<file path="src/rtl/period_averager.sv">
// Block averager for period samples: sums 2^k unsigned periods and emits the
// truncated mean on an AXI-Stream style output, one result per block.
module period_averager #(
    parameter int AXIS_TDATA_WIDTH = 32
) (
    input  logic                        SYS_aclk,
    input  logic                        SYS_aresetn,
    input  logic [4:0]                  PA_log_count,
    input  logic                        PA_clear,
    input  logic                        S_AXIS_tvalid,
    input  logic [AXIS_TDATA_WIDTH-1:0] S_AXIS_tdata,
    output logic                        S_AXIS_tready,
    output logic                        M_AXIS_tvalid,
    output logic [AXIS_TDATA_WIDTH-1:0] M_AXIS_tdata,
    input  logic                        M_AXIS_tready,
    output logic [31:0]                 PA_result_count
);

    localparam int W  = AXIS_TDATA_WIDTH;
    localparam int AW = AXIS_TDATA_WIDTH + 16;

    typedef enum logic [1:0] {
        IDLE       = 2'd0,
        ACCUMULATE = 2'd1,
        OUTPUT     = 2'd2
    } state_t;

    // Block sizes beyond 2^16 would need a wider accumulator, so saturate k.
    function automatic logic [4:0] clamp_k(input logic [4:0] raw);
        if (raw > 5'd16) begin
            return 5'd16;
        end else begin
            return raw;
        end
    endfunction

    state_t          state_q, state_d;
    logic [4:0]      k_q, k_d;
    logic [AW-1:0]   acc_q, acc_d;
    logic [16:0]     cnt_q, cnt_d;
    logic            s_tready_q, s_tready_d;
    logic            m_tvalid_q, m_tvalid_d;
    logic [W-1:0]    m_tdata_q, m_tdata_d;
    logic [31:0]     result_count_q, result_count_d;

    logic            accept_s;
    logic            handshake_s;
    logic            last_s;
    logic            start_block_s;
    logic [AW-1:0]   sum_s;

    // Next-state computation for the block FSM, accumulator and output stage.
    always_comb begin
        state_d        = state_q;
        k_d            = k_q;
        acc_d          = acc_q;
        cnt_d          = cnt_q;
        m_tvalid_d     = m_tvalid_q;
        m_tdata_d      = m_tdata_q;
        start_block_s  = 1'b0;

        accept_s    = S_AXIS_tvalid & s_tready_q & ~PA_clear;
        handshake_s = m_tvalid_q & M_AXIS_tready;
        sum_s       = acc_q + {16'd0, S_AXIS_tdata};
        last_s      = ((cnt_q + 17'd1) == (17'd1 << k_q));

        if (handshake_s) begin
            result_count_d = result_count_q + 32'd1;
        end else begin
            result_count_d = result_count_q;
        end

        case (state_q)
            IDLE: begin
                start_block_s = 1'b1;
            end
            ACCUMULATE: begin
                if (accept_s && last_s) begin
                    m_tdata_d  = W'(sum_s >> k_q);
                    m_tvalid_d = 1'b1;
                    state_d    = OUTPUT;
                end else if (accept_s) begin
                    acc_d = sum_s;
                    cnt_d = cnt_q + 17'd1;
                end else begin
                    acc_d = acc_q;
                end
            end
            OUTPUT: begin
                if (handshake_s) begin
                    start_block_s = 1'b1;
                end else begin
                    start_block_s = 1'b0;
                end
            end
            default: begin
                start_block_s = 1'b1;
            end
        endcase

        // A clear overrides everything except the handshake count above.
        if (PA_clear || start_block_s) begin
            state_d    = ACCUMULATE;
            k_d        = clamp_k(PA_log_count);
            acc_d      = {AW{1'b0}};
            cnt_d      = 17'd0;
            m_tvalid_d = 1'b0;
        end else begin
            k_d = k_q;
        end

        s_tready_d = (state_d == ACCUMULATE);
    end

    // State register with asynchronous discard of all partial state.
    always_ff @(posedge SYS_aclk or negedge SYS_aresetn) begin
        if (!SYS_aresetn) begin
            state_q        <= IDLE;
            k_q            <= 5'd0;
            acc_q          <= {AW{1'b0}};
            cnt_q          <= 17'd0;
            s_tready_q     <= 1'b0;
            m_tvalid_q     <= 1'b0;
            m_tdata_q      <= {W{1'b0}};
            result_count_q <= 32'd0;
        end else begin
            state_q        <= state_d;
            k_q            <= k_d;
            acc_q          <= acc_d;
            cnt_q          <= cnt_d;
            s_tready_q     <= s_tready_d;
            m_tvalid_q     <= m_tvalid_d;
            m_tdata_q      <= m_tdata_d;
            result_count_q <= result_count_d;
        end
    end

    assign S_AXIS_tready   = s_tready_q;
    assign M_AXIS_tvalid   = m_tvalid_q;
    assign M_AXIS_tdata    = m_tdata_q;
    assign PA_result_count = result_count_q;

endmodule

</file>
<file path="config.mk">
export PLATFORM = ihp-sg13g2
export DESIGN_NAME = period_averager
export DESIGN_NICKNAME = d
export VERILOG_FILES = /design/src/rtl/period_averager.sv
export SDC_FILE = /design/constraint.sdc
export NUM_CORES = 1
export LEC_CHECK = 0
export BUFFER_PORTS_ARGS = -buffer_cell sg13g2_buf_2
export CAP_MARGIN = 20
export CORE_ASPECT_RATIO = 1.25
export CORE_MARGIN = 24
export CORE_UTILIZATION = 30
export CTS_CLUSTER_SIZE = 8
export DETAILED_ROUTE_END_ITERATION = 12
export PLACE_DENSITY = 0.41
export RECOVER_POWER = 50
export SYNTH_ARGS = -nofsm -noshare
export SYNTH_HDL_FRONTEND = slang
export SYNTH_SLANG_ARGS = --single-unit
export TNS_END_PERCENT = 30
</file>
<file path="constraint.sdc">
create_clock -name SYS_aclk -period 4.25 [get_ports SYS_aclk]
set_input_delay 0.6375 -clock SYS_aclk [delete_from_list [all_inputs] [get_ports SYS_aclk]]
set_output_delay 0.6375 -clock SYS_aclk [all_outputs]
set_load 0.05 [all_outputs]
</file>
==> results of run 1 <==
## how the worst min path moves through the flow
stage                                          from                              end  slack, ps
floorplan                     cnt_q[16]$_DFFE_PN0P_            cnt_q[16]$_DFFE_PN0P_        310
finish                 M_AXIS_tdata[17]$_DFFE_PN0P_     M_AXIS_tdata[17]$_DFFE_PN0P_        280
global placement       M_AXIS_tdata[17]$_DFFE_PN0P_     M_AXIS_tdata[17]$_DFFE_PN0P_        280
CTS                    M_AXIS_tdata[17]$_DFFE_PN0P_     M_AXIS_tdata[17]$_DFFE_PN0P_        280
global route        PA_result_count[13]$_DFFE_PN0P_  PA_result_count[13]$_DFFE_PN0P_        300
detailed placement     M_AXIS_tdata[17]$_DFFE_PN0P_     M_AXIS_tdata[17]$_DFFE_PN0P_        280
## per-stage QoR
step	worst slack (ps)	util, %	instances	instance area, sq um	hold WS [ps]
2_1_floorplan	1310	-	1859	24500	308
3_3_place_gp	509	30.3	1860	24300	279
3_5_place_dp	373	30.3	1860	24300	275
4_1_cts	723	33.2	1918	26600	281
5_1_grt	496	33.1	1918	26500	300
6_report	630	33.1	1918	26500	278
## cell usage in the layout (no fill, tap or decap), drive strengths merged
cell and instances:
a21o 44, a21oi 121, a221oi 38, a22oi 38, and2 63, and3 22, and4 19, buf 310
dfrbpq 137, inv 64, mux2 54, mux4 23, nand2 149, nand2b 28, nand3 68, nand3b 14
nand4 33, nor2 250, nor2b 14, nor3 56, nor4 21, o21ai 122, or2 28, or3 7
or4 6, xnor2 118, xor2 71
## per-layer routing
| metal | GRT usage [%] | vias to the layer above | wire [um] |
|---|---|---|---|
| Metal2 | 18.3 | 6203 | 33300 |
| Metal3 | 12.6 | 246 | 30700 |
| Metal1 | - | 6513 | - |
| Metal4 | 0.102 | 4 | 1820 |
| Metal5 | 0 | - | 19 |
## cells by family after synthesis
logic type / after synthesis / synth area share [%]
muxes: 77 / 7.58
xor gates and xnor gates: 189 / 11.2
AOI/OAI and AO/OA: 363 / 15.3
buffers and inverters: 315 / 10.8
and+or+nand+nor: 778 / 27.7
DFF: 137 / 27.4
## state kept, by name (all words and copies together), names as in the netlist
name / count
M_AXIS_tdata: 32
k_q: 5
cnt_q: 17
acc_q: 48
PA_result_count: 32
M_AXIS_tvalid: 1
state_q: 1
S_AXIS_tready: 1
## power by group
group / switching (W) / total, W / internal, W
Combinational: 0.00138 / 0.00214 / 0.000758
Clock: 0.000615 / 0.00229 / 0.00167
Sequential: 0.000133 / 0.00217 / 0.00204
Total: 0.00213 / 0.00661 / 0.00447
## worst reg2reg max path, stage delays in order (launching register included)
cell	delay [ps]
dfrbpq_1	250
xnor2_1	230
nor4_1	260
a221oi_1	180
o21ai_1	140
a22oi_1	290
o21ai_1	340
buf_1	230
nand4_1	240
xor2_1	150
a221oi_1	410
mux4_1	350
a21oi_1	90
a221oi_1	160
## area by class of cell
type | instances | area [sq um] | share of cell area [%]
sequential | 137 | 6710 | 25.3
timing repair buffer | 261 | 2060 | 7.79
clock buffer | 49 | 2220 | 8.39
inverter | 55 | 299 | 1.13
clock inverter | 9 | 49.0 | 0.185
multi-input combinational | 1407 | 15100 | 57.2
==> impl_results.md, run 1 <==
- Synthesized cell area: 0.0245 sq mm
- Die Height: 368 um
- GRT Total Usage: 7.62%
- RSZ-0062 raised after global routing: no
- 1st-iter DRT viols: 742
- CTS buffer count: 49
- Fin. Hold Viols: 0
- Setup crit start kind: primary input
- Sequence of cells on the critical path: buf_2, xnor2_1, nor4_1, a221oi_1, o21ai_1, a22oi_1, o21ai_1, buf_1, nand4_1, xor2_1, a221oi_1, mux4_1, a21oi_1, a221oi_1
- # H-tree levels: 5
- Share of cells above drive strength 1: 7.35%
- Global-route wire length before repair: 98400 um
- Crit-path max FO: 7
- Setup crit end kind: flip-flop
- Longest Clk Path Bufs: 3
- Setup crit end: M_AXIS_tdata[14]$_DFFE_PN0P_
- Failing checks: max-fanout violations
- Root Driver: buf_16
- Total leakage power: 3450 nW
- Area growth, synth to finish: 8.04%
- Crit Reg-Reg Startpoint: acc_q[22]$_DFFE_PN0P_
- Yosys cell types: 37
- Path depth of the worst reg2reg path: 13
- Synthesized area per cell: 13.2 sq um
- Achievable Freq: 276 MHz
- Nets@finish: 1953
- Crit path buf inv count: 2
- Max-Cap Viols: 0
- Maximum VDD drop: 4.29 mV
- Slew HR: 78.5%
- Vias in the first global route: 13200
- Routability cong.: 0.537
- Cells after synthesis: 1859
- Max-fanout violation count: 1
- Average wire per standard cell: 34.3 um
- Largest net degree at the start of global routing: 17
- Hold depth: 2
- Post-Syn Nets: 1901
- Hold WC Path Type: reg2reg
- Worst-path clk slew: 20 ps
- Slowest CP cell: a221oi_1
- Setup violators final: 0
- Slowest cell delay on critical path: 410 ps
- Residual DRC: 0
- Critical Path RT: 4420 ps
- Die area: 0.112 sq mm
- Sink Count: 137
- Cell with the most instances after synthesis: nor2_1
- # rows: 83
- Drt first pass iters: 5
- Slew @ Worst Pin: 539 ps
- Core Area: 0.0801 sq mm
- Post-DRT Antenna Nets: 0
- Die width: 304 um
- Initial antenna violation count: 0
- Fin. max-slew vios: 0
- Crit. Startpoint: S_AXIS_tdata[22]
- Largest area contributor in the netlist: dfrbpq_1
- Tapcell Cnt: 0
- Yosys reg bits: 137
- Critical path's top delay family: compound AO/OA/AOI/OAI gates
- Post-CTS Resized: 0
- Synth Warn #: 1
- Vias per cell: 6.76
- WL final: 65800 um
- Ranking of synthesized cells by area: dfrbpq_1, nor2_1, xnor2_1, buf_1, o21ai_1
- Count of hold-fix buffers inserted at cts: 0
- Worst clock skew: 35.6 ps
- Starting Density: 30.6%
- Pwr Density: 249 mW/mm^2
- Worst Path Arrival: 3790 ps
- FILL cells: 5466
- Instance count on the critical path: 14
- Synth top area share: 27.4%
- Detailed-route via count: 13000
- DP HPWL: 53800 um
- Top cells by count, synth: nor2_1, buf_1, nand2_1, dfrbpq_1, o21ai_1
- Total grt overflow: 0
- Setup tns final: 0 ps
- # diodes: 0
- Dominant synthesized flop cell: dfrbpq_1
- WS Path Type: in2reg
- Register-to-Register Setup Slack: 840 ps
- Cell mode on critical path: a221oi_1
- CTS tree: built
- Tmin final: 3620 ps
- Outcome: finished, violations left
- Worst-Skew Late Latency: 310 ps
- Reg-to-Reg End: M_AXIS_tdata[14]$_DFFE_PN0P_
- Pwr Total: 0.00661 W
- Post-CTS setup buffers: 0
- I/O pin count: 108
- Sequential-to-total area share from yosys stat: 27.4%
- Tcrit/Tclk final: 85.2%
- IO buf count: 107
(Power assumes the default switching activity.)
==> inputs of run 2 (changes only) <==
Settings changed: MAX_ROUTING_LAYER from default to Metal4, SLEW_MARGIN from default to 30.
Clock period 4.25 ns to 3.5 ns, I/O delays scaled along.
==> impl_results.md, run 2 (synthesis results as in run 1) <==
- Slew @ Worst Pin: 566 ps (+27.0 ps)
- Initial antenna violation count: 0 (unchanged)
- Top reg by flops: acc_q
- Path depth of the worst reg2reg path: 15 (+2)
- Vias per cell: 6.64 (-1.8%)
- Crit path buf inv count: 3 (+1)
- RSZ-0062 raised after global routing: no
- 1st-iter DRT viols: 666 (-10%)
- Sink Count: 137 (unchanged)
- Worst Path Arrival: 3280 ps (-510 ps)
- GRT Total Usage: 10.6% (+3.0 points)
- Longest Clk Path Bufs: 3 (unchanged)
- Slowest cell delay on critical path: 290 ps (-120 ps)
- Starting Density: 30.6% (unchanged)
- Setup crit start kind: primary input
- Hold endpoint: PA_result_count[31]$_DFFE_PN0P_
- Nets@finish: 1990 (+1.9%)
- Tapcell Cnt: 0 (unchanged)
- Setup crit end kind: flip-flop
- Final Cell Area: 0.0269 sq mm (+1.4%)
- Crit Reg-Reg Startpoint: acc_q[1]$_DFFE_PN0P_
- Share of cells above drive strength 1: 7.93% (+0.58 points)
- Maximum VDD drop: 4.22 mV (-1.6%)
- Die Height: 368 um (unchanged)
- Core Area: 0.0801 sq mm (unchanged)
- Internal Power: 0.00547 W (+22%)
- Commonest non-fill, non-tap cell in the layout: nor2_1
- Largest net degree at the start of global routing: 17 (unchanged)
- Reg-to-Reg End: M_AXIS_tdata[6]$_DFFE_PN0P_
- Switch share: 32.3% (+0.061 points)
- Tcrit/Tclk final: 88.8%
- Area growth, synth to finish: 9.56%
- Metal4 Wirelength: 1860 um (+2.5%)
- Clock network power share: 34.6% (about the same)
- Global-route wire length before repair: 99000 um (+0.63%)
- Most frequent cells in the layout: nor2_1, buf_1, nand2_1
- Pwr Total: 0.00809 W (+22%)
- Count of hold-fix buffers inserted at cts: 0 (unchanged)
- Comb pwr share: 32.8% (+0.4 points)
- # H-tree levels: 5 (unchanged)
- Sequence of cells on the critical path: buf_2, a22oi_1, or4_1, and4_1, nor4_2, nor4_2, o21ai_1, buf_2, buf_8, a21o_1, nand4_1, a22oi_1, o21ai_1, a21oi_1, nand3_1, a22oi_1
- Hold depth: 1 (-1)
- Pwr Density: 301 mW/mm^2 (+21%)
- Total leakage power: 3440 nW (-0.42%)
- Worst-path clk slew: 20 ps (about the same)
- Post-CTS setup buffers: 0 (unchanged)
- Failing checks: max-fanout violations
- Psw: 0.00261 W (+23%)
- I/O pin count: 108 (unchanged)
- Worst-Skew Late Latency: 320 ps (about the same)
- Vias in the first global route: 13400 (+1.3%)
- CTS buffer count: 49 (unchanged)
- Post-DRT Antenna Nets: 0 (unchanged)
- Residual DRC: 0 (unchanged)
- Outcome: finished, violations left
- Metal3 Routed Length: 31100 um (+1.3%)
- Critical path's top delay family: simple AND/OR/NAND/NOR gates
- Crit. Startpoint: S_AXIS_tdata[1]
- Root Driver: buf_16
- Setup tns final: 0 ps (unchanged)
- Cell mode on critical path: a22oi_1
- Hold path start: PA_result_count[31]$_DFFE_PN0P_
- WL final: 66300 um (+0.81%)
- Total grt overflow: 0 (unchanged)
- Final WS setup: 393 ps (-237 ps)
- Critical Path RT: 3680 ps (-740 ps)
- Fin. Hold Viols: 0 (unchanged)
- Slew HR: 77.4% (-1.1 points)
- IO buf count: 107 (unchanged)
- Drt first pass iters: 5 (unchanged)
- Pre-CTS setup slack: 132 ps (-240 ps)
- Tmin final: 3110 ps
- Setup violators final: 0 (unchanged)
- Average wire per standard cell: 33.9 um (-1.1%)
- Sequential share of power: 32.7% (-0.2 points)
- Max-Cap Viols: 0 (unchanged)
- Die area: 0.112 sq mm (unchanged)
- Register-to-Register Setup Slack: 440 ps (-400 ps)
- WS Path Type: in2reg
- Worst clock skew: 36.6 ps (+1.09 ps)
- Metal2 wire length: 33400 um (+0.33%)
- Max FFs per register: 48 (unchanged)
- Die width: 304 um (unchanged)
- Crit-path max FO: 8 (+1)
- # diodes: 0 (unchanged)
- Fin. max-slew vios: 0 (unchanged)
- Routability cong.: 0.663 (+23%)
- Detailed-route via count: 13000 (+0.054%)
- Achievable Freq: 322 MHz
- # rows: 83 (unchanged)
- Max-fanout violation count: 1 (unchanged)
- Area post-placement: 0.0247 sq mm (+1.5%)
- Post-CTS Resized: 0 (unchanged)
- Slowest CP cell: o21ai_1
- Hold WC Path Type: reg2reg
- DP HPWL: 54600 um (+1.6%)
- CTS tree: built
- Fin util: 33.5% (+0.46 points)
-- run 2: changes by cell type in the layout (fill, tap and decap cells not counted), sizes merged --
cell  change
buf      +37
-- run 2: worst reg2reg max path: stages, from the launching register on --
cell and delay, ps:
dfrbpq_1 220, a22oi_1 130, or4_1 280, and4_1 140, nor4_2 250, nor4_2 110, o21ai_1 290, buf_2 210
buf_8 110, a21o_1 110, nand4_1 230, a22oi_1 150, o21ai_1 120, a21oi_1 260, nand3_1 190, a22oi_1 120
-- run 2: per-stage QoR --
stage,hold slack [ps],std cells
4_1_cts,290,1955
3_5_place_dp,279,1897
3_3_place_gp,276,1897
6_report,282,1955
5_1_grt,223,1955
2_1_floorplan,308,1859
-- run 2: cell type report --
cell class | count | area (sq um)
Inverter | 55 | 299
Multi-Input combinational cell | 1407 | 15100
Clock buffer | 49 | 2220
Clock inverter | 9 | 49.0
Fill cell | 5443 | 53300
Sequential cell | 137 | 6710
Timing Repair Buffer | 298 | 2440
-- run 2: power by group through the flow --
| stage | logic, W | registers (W) | clock network (W) |
|---|---|---|---|
| floorplan | 0.00173 | 0.00284 | 0 |
| finish | 0.00265 | 0.00264 | 0.00279 |
| global placement | 0.00269 | 0.00267 | 0 |
| CTS | 0.00269 | 0.00265 | 0.00283 |
| global route | 0.00291 | 0.00268 | 0.00293 |
| detailed placement | 0.00268 | 0.00267 | 0 |
-- run 2: layer usage --
metal / global-route usage [%] / share of wire, %
Metal4: 0.158 / 2.8
Metal5: - / 0
Metal3: 12.9 / 47
Metal2: 18.1 / 50
-- run 2: how the worst max path moves through the flow --
| stage | end | cells after the start |
|---|---|---|
| global placement | M_AXIS_tdata[16]$_DFFE_PN0P_ | 14 |
| finish | M_AXIS_tdata[6]$_DFFE_PN0P_ | 16 |
| CTS | M_AXIS_tdata[5]$_DFFE_PN0P_ | 17 |
| global route | M_AXIS_tdata[16]$_DFFE_PN0P_ | 14 |
| floorplan | PA_result_count[29]$_DFFE_PN0P_ | 20 |
| detailed placement | M_AXIS_tdata[5]$_DFFE_PN0P_ | 17 |
==> inputs of run 3 (changes only) <==
Settings changed: CORE_MARGIN 24 to default.
==> impl_results.md, run 3 (synthesis results as in run 1) <==
- Reg-to-Reg End: M_AXIS_tdata[17]$_DFFE_PN0P_
- Vias in the first global route: 13400 (-0.030%)
- Path depth of the worst reg2reg path: 16 (+1)
- CTS buffer count: 49 (unchanged)
- GRT Total Usage: 11.3% (+0.70 points)
- Vias per cell: 6.56 (-1.1%)
- Crit-path max FO: 8 (unchanged)
- Slew @ Worst Pin: 352 ps (-215 ps)
- Instance count on the critical path: 17 (+1)
- Slew HR: 86.0% (+8.6 points)
- Hold WC Path Type: reg2reg
- Fin. Hold Viols: 0 (unchanged)
- Failing checks: max-fanout violations
- Setup violators final: 0 (unchanged)
- Max-fanout violation count: 1 (unchanged)
- Longest Clk Path Bufs: 3 (unchanged)
- Worst-Skew Late Latency: 320 ps (about the same)
- Detailed-route via count: 12800 (-1.1%)
- Register-to-Register Setup Slack: 570 ps (+130 ps)
- DP HPWL: 53100 um (-2.9%)
- Maximum VDD drop: 4.52 mV (+7.0%)
- Count of hold-fix buffers inserted at cts: 0 (unchanged)
- Tmin final: 3000 ps (-109 ps)
- Tapcell Cnt: 0 (unchanged)
- Total leakage power: 3510 nW (+2.0%)
- Commonest non-fill, non-tap cell in the layout: nor2_1
- WL final: 64600 um (-2.7%)
- Worst Path Arrival: 3180 ps (-100 ps)
- Largest net degree at the start of global routing: 17 (unchanged)
- IO buf count: 107 (unchanged)
- Most frequent cells in the layout: nor2_1, buf_1, nand2_1
- Setup crit end kind: flip-flop
- Pwr Density: 300 mW/mm^2 (-0.36%)
- # H-tree levels: 5 (unchanged)
- Metal3 Use GR: 13.4% (+0.47 points)
- 1st-iter DRT viols: 703 (+5.6%)
- Tcrit/Tclk final: 85.7% (-3.1 points)
- Critical Path RT: 3680 ps (about the same)
- CTS tree: built
- RSZ-0062 raised after global routing: no
- # diodes: 0 (unchanged)
- Fin. max-slew vios: 0 (unchanged)
- Routability cong.: 0.589 (-11%)
- Max-Cap Viols: 0 (unchanged)
- FILL cells: 5472 (+0.53%)
- Die area: 0.103 sq mm (-7.7%)
- Crit. Startpoint: S_AXIS_tdata[1]
- Crit path buf inv count: 4 (+1)
- Die Height: 355 um (-3.5%)
- Residual DRC: 0 (unchanged)
- Post-DRT Antenna Nets: 0 (unchanged)
- Initial antenna violation count: 1 (+1)
- Drt first pass iters: 4 (-1)
- Starting Density: 30.2% (-0.36 points)
- Worst-path clk slew: 20 ps (about the same)
- Post-CTS setup buffers: 0 (unchanged)
- Hold depth: 1 (unchanged)
- Worst clock skew: 33.3 ps (-3.40 ps)
- Sink Count: 137 (unchanged)
- Post-CTS Resized: 0 (unchanged)
- Critical path's top delay family: simple AND/OR/NAND/NOR gates
- GR Metal2 Demand/Resource: 19.8% (+1.7 points)
- Sequence of cells on the critical path: buf_2, a22oi_1, or4_1, and4_1, nor4_2, nor4_2, buf_1, o21ai_1, buf_2, buf_2, nand3_1, xor2_1, a221oi_1, mux4_1, mux2_2, o21ai_1, o21ai_1
- Global-route wire length before repair: 96900 um (-2.2%)
- Achievable Freq: 334 MHz (+3.6%)
- Setup crit end: M_AXIS_tdata[17]$_DFFE_PN0P_
- Crit Reg-Reg Startpoint: acc_q[1]$_DFFE_PN0P_
- Average wire per standard cell: 33.0 um (-2.7%)
- Outcome: finished, violations left
- Top reg by flops: acc_q
- Slowest CP cell: mux4_1
- Root Driver: buf_16
- Total grt overflow: 0 (unchanged)
- Area growth, synth to finish: 9.22%
- Top Usage Layer GRT: Metal2
- WS Path Type: in2reg
- # rows: 84 (+1.2%)
- Die width: 291 um (-4.3%)
- Setup tns final: 0 ps (unchanged)
- Max FFs per register: 48 (unchanged)
- Share of cells above drive strength 1: 7.67% (-0.26 points)
- I/O pin count: 108 (unchanged)
- Fin util: 33.0% (-0.50 points)
- Core Area: 0.0811 sq mm (+1.2%)
- Setup crit start kind: primary input
- Slowest cell delay on critical path: 340 ps (+50 ps)
- Metal4 usage: 0.148% (-0.010 points)
- Nets@finish: 1991 (+0.050%)
-- run 3: cell types whose count changed in the layout (fill, tap and decap cells not counted), sizes merged --
cell,before,now
buf,347,348
-- run 3: report_power, final --
| group | internal, W | switching [W] |
|---|---|---|
| registers | 0.00248 | 0.000162 |
| logic | 0.000955 | 0.00167 |
| clock network | 0.00203 | 0.000734 |
| total | 0.00547 | 0.00256 |
-- run 3: how the worst min path moves through the flow --
stage	from	slack, ps	to
final	PA_result_count[11]$_DFFE_PN0P_	280	PA_result_count[11]$_DFFE_PN0P_
after global routing	PA_log_count[1]	270	k_q[1]$_DFFE_PN0P_
after CTS	PA_result_count[11]$_DFFE_PN0P_	290	PA_result_count[11]$_DFFE_PN0P_
after detailed placement	M_AXIS_tdata[9]$_DFFE_PN0P_	280	M_AXIS_tdata[9]$_DFFE_PN0P_
after global placement	PA_result_count[31]$_DFFE_PN0P_	270	PA_result_count[31]$_DFFE_PN0P_
after floorplan	cnt_q[16]$_DFFE_PN0P_	310	cnt_q[16]$_DFFE_PN0P_
-- run 3: layout make-up --
class / count / area [sq um] / area share [%]
Multi-Input combinational cell: 1407 / 15100 / 56.5
Sequential cell: 137 / 6710 / 25.1
Timing Repair Buffer: 299 / 2350 / 8.79
Clock buffer: 49 / 2220 / 8.30
Inverter: 55 / 299 / 1.12
Clock inverter: 9 / 49.0 / 0.183
-- run 3: layer usage --
layer,routed length [um],vias to the layer above
Metal1,-,6583
Metal4,1290,0
Metal2,33800,6047
Metal5,0,-
Metal3,29500,206
-- run 3: through the flow --
step           power [W]  cells  area (sq um)  hold slack, ps  worst slack (ps)
2_1_floorplan    0.00457   1859         24500             308               673
3_3_place_gp     0.00534   1898         24600             275               189
3_5_place_dp     0.00533   1898         24600             276               188
4_1_cts          0.00813   1956         26800             286               498
5_1_grt          0.00847   1956         26800             265               343
6_report         0.00803   1956         26800             280               502
